===== src/rtl/systolic_mac_array.sv =====
// systolic_mac_array: 4x4 output-stationary systolic array computing C = A x B
// for unsigned 8-bit 4x4 matrices.
//
// Ports
//   clk       single clock, rising edge
//   st_rst    synchronous active-high reset
//   a_in      pre-skewed A wavefront word, row r in byte a_in[8*(3-r)+7 -: 8]
//   b_in      pre-skewed B wavefront word, column c in byte b_in[8*(3-c)+7 -: 8]
//   in_valid  a_in/b_in carry a wavefront word this cycle
//   in_ready  a word is accepted this cycle when in_valid is also high
//   c_out     accumulators, element r*4+c holds C[r][c]
//   done      c_out holds a complete product
//
// A pass is 7 accepted words followed by 3 drain cycles that push zeros in so
// the last operands reach PE(3,3). The first word of a pass loads products
// into the accumulators rather than adding, which clears the previous result.

module systolic_mac_array #(
  parameter int unsigned ACC_W = 32
) (
  input  logic             clk,
  input  logic             st_rst,
  input  logic [31:0]      a_in,
  input  logic [31:0]      b_in,
  input  logic             in_valid,
  output logic             in_ready,
  output logic [ACC_W-1:0] c_out [0:15],
  output logic             done
);

  localparam logic [1:0] IDLE  = 2'd0;
  localparam logic [1:0] RUN   = 2'd1;
  localparam logic [1:0] DRAIN = 2'd2;
  localparam logic [1:0] DONE  = 2'd3;

  logic [1:0]       state_q, state_d;
  // Counts accepted words (1..7) and then drain cycles (7..10).
  logic [3:0]       cnt_q, cnt_d;
  logic [7:0]       a_q   [0:15];
  logic [7:0]       b_q   [0:15];
  logic [ACC_W-1:0] acc_q [0:15];

  logic [7:0]       a_edge [0:3];
  logic [7:0]       b_edge [0:3];
  logic [7:0]       a_op   [0:15];
  logic [7:0]       b_op   [0:15];
  logic [15:0]      prod   [0:15];
  logic [ACC_W-1:0] acc_d  [0:15];

  logic accept, first, advance;

  assign in_ready = (state_q != DRAIN);
  assign accept   = in_valid && in_ready;
  assign first    = accept && ((state_q == IDLE) || (state_q == DONE));
  // Drain advances unconditionally; otherwise only an accepted word moves the grid.
  assign advance  = accept || (state_q == DRAIN);
  assign done     = (state_q == DONE);

  // Edge operands: zeros during drain so nothing new enters the array.
  always_comb begin
    for (int r = 0; r < 4; r++) begin
      a_edge[r] = (state_q == DRAIN) ? 8'd0 : a_in[8*(3-r) +: 8];
      b_edge[r] = (state_q == DRAIN) ? 8'd0 : b_in[8*(3-r) +: 8];
    end
  end

  for (genvar r = 0; r < 4; r++) begin : g_row
    for (genvar c = 0; c < 4; c++) begin : g_col
      if (c == 0) begin : g_a_edge
        assign a_op[r*4+c] = a_edge[r];
      end else begin : g_a_left
        assign a_op[r*4+c] = a_q[r*4+c-1];
      end
      if (r == 0) begin : g_b_edge
        assign b_op[r*4+c] = b_edge[c];
      end else begin : g_b_up
        assign b_op[r*4+c] = b_q[(r-1)*4+c];
      end
      assign prod[r*4+c]  = {8'd0, a_op[r*4+c]} * {8'd0, b_op[r*4+c]};
      assign acc_d[r*4+c] = first ? ACC_W'(prod[r*4+c])
                                  : acc_q[r*4+c] + ACC_W'(prod[r*4+c]);
    end
  end

  always_comb begin
    state_d = state_q;
    cnt_d   = cnt_q;
    unique case (state_q)
      IDLE, DONE: begin
        if (accept) begin
          state_d = RUN;
          cnt_d   = 4'd1;
        end
      end
      RUN: begin
        if (accept) begin
          cnt_d = cnt_q + 4'd1;
          if (cnt_q == 4'd6) state_d = DRAIN;
        end
      end
      DRAIN: begin
        cnt_d = cnt_q + 4'd1;
        if (cnt_q == 4'd9) state_d = DONE;
      end
      default: state_d = IDLE;
    endcase
  end

  always_ff @(posedge clk) begin
    if (st_rst) begin
      state_q <= IDLE;
      cnt_q   <= 4'd0;
      for (int i = 0; i < 16; i++) begin
        a_q[i]   <= 8'd0;
        b_q[i]   <= 8'd0;
        acc_q[i] <= '0;
      end
    end else begin
      state_q <= state_d;
      cnt_q   <= cnt_d;
      if (advance) begin
        for (int i = 0; i < 16; i++) begin
          a_q[i]   <= a_op[i];
          b_q[i]   <= b_op[i];
          acc_q[i] <= acc_d[i];
        end
      end
    end
  end

  always_comb begin
    for (int i = 0; i < 16; i++) c_out[i] = acc_q[i];
  end

endmodule


===== config.mk =====
export PLATFORM = ihp-sg13g2
export DESIGN_NAME = systolic_mac_array
export DESIGN_NICKNAME = d
export VERILOG_FILES = /design/src/rtl/systolic_mac_array.sv
export SDC_FILE = /design/constraint.sdc
export NUM_CORES = 2
export LEC_CHECK = 0
export BUFFER_PORTS_ARGS = -buffer_cell sg13g2_buf_4
export CORE_MARGIN = 25
export CORE_UTILIZATION = 63
export CTS_CLUSTER_DIAMETER = 200
export DETAILED_ROUTE_END_ITERATION = 10
export PLACE_DENSITY = 0.9
export SYNTH_ARGS = -nofsm -noshare
export SYNTH_HDL_FRONTEND = slang
export SYNTH_SLANG_ARGS = --single-unit

===== constraint.sdc =====
create_clock -name clk -period 4.5 [get_ports clk]
set_input_delay 0.225 -clock clk [delete_from_list [all_inputs] [get_ports clk]]
set_output_delay 0.225 -clock clk [all_outputs]
set_load 0.01 [all_outputs]

# Word level (Yosys, flattened, before mapping)
# Memories as Yosys holds them, arrays and structs flattened.
# Cells that the tools add are included.
word_totals:
  ff_bits: 6
  word_cells: 189
  ram_bits: 768
  inputBits: 67
  rom_bits: 0
  mem_count: 3
  latch_bits: 0
  output_inout_bits: 514
memory_table:
  columns: ["memory", "depth", "width", "rd", "rd_ports_with_merged_regs", "write_ports", "line_no", "source"]
  rows:
  - ["acc_q", 16, 32, 16, 0, 16, "41", "logic [ACC_W-1:0] acc_q [0:15];"]
  - ["a_q", 16, 8, 12, 0, 16, "39", "logic [7:0] a_q [0:15];"]
  - ["b_q", 16, 8, 12, 0, 16, "40", "logic [7:0] b_q [0:15];"]
op_classes:
  mux: 85
  n_reduce_logical: 8
  shifts: 0
  mul: 16
  magnitude_cmp: 0
  n_eq_ne: 10
  n_div: 0
  n_bitwise: 48
  add_sub_neg: 17
ops:
  columns: ["operator", "n"]
  rows:
  - ["$mux 32", 32]
  - ["$add 32x16->32", 16]
  - ["$mux 8", 40]
  - ["$mul 8x8->16", 16]
  - ["$or 1x1->1", 48]
  - ["$pmux 4 s3", 1]
  - ["$mux 2", 4]
  - ["$mux 4", 2]
  - ["$ne 2x2->1 const B", 4]
  - ["$pmux 2 s3", 1]
  - ["$mux 1", 5]
  - ["$add 4x1->4 const B", 1]
  - ["$eq 2x2->1 const B", 2]
  - ["$eq 4x3->1 const B", 1]
  - ["$eq 4x4->1 const B", 1]
  - ["$reduce_and 4->1", 1]
  - ["$eq 2x1->1 const B", 1]
  - ["$logic_and 1x1->1", 2]
  - ["$logic_not 2->1", 1]
  - ["$logic_or 1x1->1", 2]
  - ["$ne 2x1->1 const B", 1]
  - ["$reduce_and 2->1", 1]
  - ["$reduce_or 2->1", 1]

# Depth between registers and ports, before layout
depth:
  word_depth: 7
  ltp_mapped: 40
  mapped_depth_nobuf: 26

# Worst setup path after synthesis
# No wires, ideal clock.
synth_path:
  path_kind: "register to register"
  from: "register state_q[1]"
  to: "memory acc_q[8][31] (netlist: acc_q[1][31])"
  setup_slack_ns: 0.429
  t_arrival_ns: 3.950
  stages_incl_launch_ff: 37
  synth_period_minus_slack_ns: 4.071
  n_path_buf: 12
  setup_time_ns: 0.121
  required_ns: 4.379
  path_cell_list: "dfrbpq_1 buf_8 nor2b_2 buf_8 inv_8 buf_16 buf_16 buf_16 buf_8 buf_8 buf_8 nand3_1 mux2_1 o21ai_1 xnor2_1 buf_1 xnor2_1 xnor2_1 a221oi_1 a221oi_1 a21oi_1 buf_4 xor2_1 nor2_1 nor4_2 o21ai_1 a21o_1 a21o_1 buf_4 a221oi_1 nor3_1 nor3_2 and4_1 buf_4 nand3_1 and3_1 or3_1"
synth_rtl:
  columns: ["element", "line_no", "source"]
  rows:
  - ["start: declaration", "36", "logic [1:0] state_q, state_d;"]
  - ["start signal: assignment", "119", "state_q <= state_d;"]
  - ["end: declaration", "41", null]

==> impl_metrics.py <==
metrics = {
    "worst_setup_path": {
        "r2r_cells": 30,
        "cp-end-kind": "register",
        "arrival_ps": 4770,
        "r2r_end": "acc_q[1][223]",
        "r2r_slack_ps": -10,
        "start_kind": "register",
        "crit_type": "reg2reg",
        "cpPeakStageDelay_ps": 260,
        "reg2reg_from": "a_q[1][41]",
        "cp_slowest_cell": "and4_2",
        "path_max_fanout": 8,
        "cp_data_required_time_ps": 4760,
        "endpoint": "acc_q[1][223]",
        "critPathLaunch": "a_q[1][41]",
        "path_common_cell": "o21ai_1",
    },
    "clock_tree": {
        "clkSinkCount": 710,
        "htree_levels": 4,
        "numCtsBuffers": 106,
        "clock_latency_ps": 390,
        "cts_tree": "done",
        "clk_pin_slew_ps": 30,
        "clockBufferDepth": 3,
        "cts_root_buf": "buf_16",
    },
    "finish": {
        "stdcell_count": 15700,
        "area_growth_pct": 8.25,
        "finalNetCount": 15800,
        "final_common_cell": "nand2_1",
        "drive_gt1_share_pct": 7.93,
        "utilization_pct": 68.8,
        "stdcell_area_sq_um": 185000,
        "n_fill_cell": 13500,
        "n_antenna_cell": 0,
        "final_cell_mix": "1980 x nand2_1, 1474 x buf_1, 1307 x xnor2_1, 1157 x o21ai_1, 925 x nor2_1",
    },
    "routing": {
        "vias": 101000,
        "drt-pass1-iter-count": 5,
        "via_per_inst": 6.41,
        "totalWireLength_um": 402000,
        "drt_iter0_markers": 8175,
        "drc_errors": 0,
        "postRouteAntennaNets": 0,
        "wl_per_cell_um": 25.6,
    },
    "synthesis": {
        "ys_types": 42,
        "syn_avg_cell_area_sq_um": 11.6,
        "yosysSeqAreaShare_pct": 20.3,
        "ys_seq_elements": 710,
        "syn_inst": 14700,
        "yosys_warnings": 1,
        "syn_area_sq_um": 171000,
    },
    "timing": {
        "slew_violations": 0,
        "rsz0062_at_grt": "true",
        "tns_ps": -16.6,
        "finalHoldViolCount": 0,
        "finClkSkew_ps": 24.3,
        "setup_viol": 2,
        "setup_slack_ps": -12.0,
        "slew_headroom_pct": 65.2,
        "hold_slack_ps": 86.4,
        "finalCritPeriodShare_pct": 100,
        "drv_fanout": 1,
        "fin_crit_ps": 4510,
        "worstMarginPinSlew_ps": 873,
        "fmaxAchievable_mhz": 222,
    },
    "place": {
        "post_dp_cell_area_sq_um": 175000,
        "hpwl_um": 317000,
        "dp_cells": 15100,
        "dp_slack_ps": -195,
        "globalplace.congestion": 0.590,
        "port_buffers": 580,
    },
    "pwr": {
        "p_sw_share_pct": 24.0,
        "power.total_mw": 18.3,
        "ir_worst_vdd_mv": 5.98,
        "power_frac_seq_pct": 49.2,
        "switchingPower_mw": 4.39,
        "leakagePower_nw": 6320,
        "pwr_density_cell_nw_per_um2": 98.7,
        "p_clk_share_pct": 31.4,
        "internal_power_mw": 13.9,
        "combinationalPowerShare_pct": 19.4,
    },
    "global_routing": {
        "antenna_found_initial": 2,
        "grt_max_degree": 17,
        "grt_pass1_wl_um": 598000,
        "grt_pass1_vias": 89600,
        "overflow": 0,
        "grtUsageTotal_pct": 14.7,
    },
    "floorplan": {
        "die_width_um": 572,
        "io_pins": 581,
        "fp-row-count": 137,
        "fp.dieH_um": 572,
        "core_sq_um": 270000,
        "initial_utilization_pct": 63.5,
        "dieArea_sq_um": 327000,
        "n_tap_cell": 0,
    },
    "status": {
        "failed_checks": "max-fanout violations, negative setup slack",
        "status": "finished, violations left",
    },
    "hold_path": {
        "holdCritStartpoint": "a_in[5]",
        "hp-class": "in2reg",
    },
    "flow_run": {
        "maxCapViolCount": 0,
    },
}
[layout make-up]
class | count | area [sq um] | share of cell area [%]
clock buffers | 113 | 5130 | 2.76
inverters | 826 | 4510 | 2.43
flip-flops and latches | 710 | 34900 | 18.8
repair buffers | 2377 | 22700 | 12.3
clock inverters | 1 | 7.26 | 0.00391
multi-input cells | 11000 | 113000 | 61.0
tie cells | 710 | 5150 | 2.78
[repair_timing]
action / in CTS / in global routing
pin swaps: 14 / 444
resized for setup: 9 / 341
setup buffers: 22 / 475
endpoints found under the setup margin: 49 / 253
hold endpoints to repair: 15 / 4
hold buffers: 12 / 4
[critical path, delay by kind of cell (launching register included)]
| family | cells | cell delay (ps) |
|---|---|---|
| compound gates | 11 | 1540 |
| simple gates | 11 | 1490 |
| buf+inv | 5 | 640 |
| mux | 2 | 370 |
| flops | 1 | 250 |
| xor+xnor | 1 | 130 |
[kinds of logic after synthesis]
kind of cell / after synthesis / synth area share (%)
AO/OA/AOI/OAI: 3212 / 19.2
AND/OR/NAND/NOR: 5803 / 29.1
multiplexers: 132 / 1.57
XOR/XNOR: 1840 / 15.6
buffers and inverters: 3018 / 14.2
other: 1 / 0.00424
flip-flops: 710 / 20.3
[layer usage]
layer,up-vias,global-route usage (%),routed length (um)
Metal5,-,0.0277,989
Metal3,5285,23.0,170000
Metal4,95,1.21,37500
Metal1,50100,-,-
Metal2,45400,36.1,194000
[power groups by stage]
stage | Clock, mW | Sequential [mW] | Combinational, mW
2_1_floorplan | 0 | 8.95 | 2.64
3_3_place_gp | 0 | 9.07 | 3.20
3_5_place_dp | 0 | 9.08 | 3.28
4_1_cts | 5.76 | 9.01 | 3.32
5_1_grt | 6.01 | 9.04 | 3.89
6_report | 5.75 | 9.02 | 3.54
[worst min path at each step]
stage                               end  cells past startpoint
after floorplan            acc_q[1][95]                      1
after global routing         a_q[1][37]                      3
after CTS                    a_q[1][32]                      3
after detailed placement   acc_q[1][95]                      1
final                        a_q[1][37]                      3
after global placement    acc_q[0][242]                      1
[Yosys cell counts, drive strengths merged]
cell,number,area (sq um)
nand3b,99,1260
or4,32,464
nand2b,246,2240
nor2b,153,1400
xnor2,1307,19000
a221oi,222,3220
a22oi,657,7130
a21oi,815,7450
inv,826,4510
and4,73,1060
or2,266,2410
and3,131,1660
nand3,607,5510
dfrbpq,710,34800
nor3,314,2910
tiehi,1,7.26
and2,486,4410
a21o,361,4580
mux4,15,572
nor2,942,6840
mux2,117,2120
o21ai,1157,10500
nand2,2005,14600
nand4,241,2620
or3,132,1680
buf,2192,19800
nor4,76,893
xor2,533,7740
[state kept, by name, summed over array words and instances (netlist names)]
name,count
a_q,96
acc_q,512
b_q,96
cnt_q,4
state_q,2
Note: power is estimated with default switching activity, not from simulation.
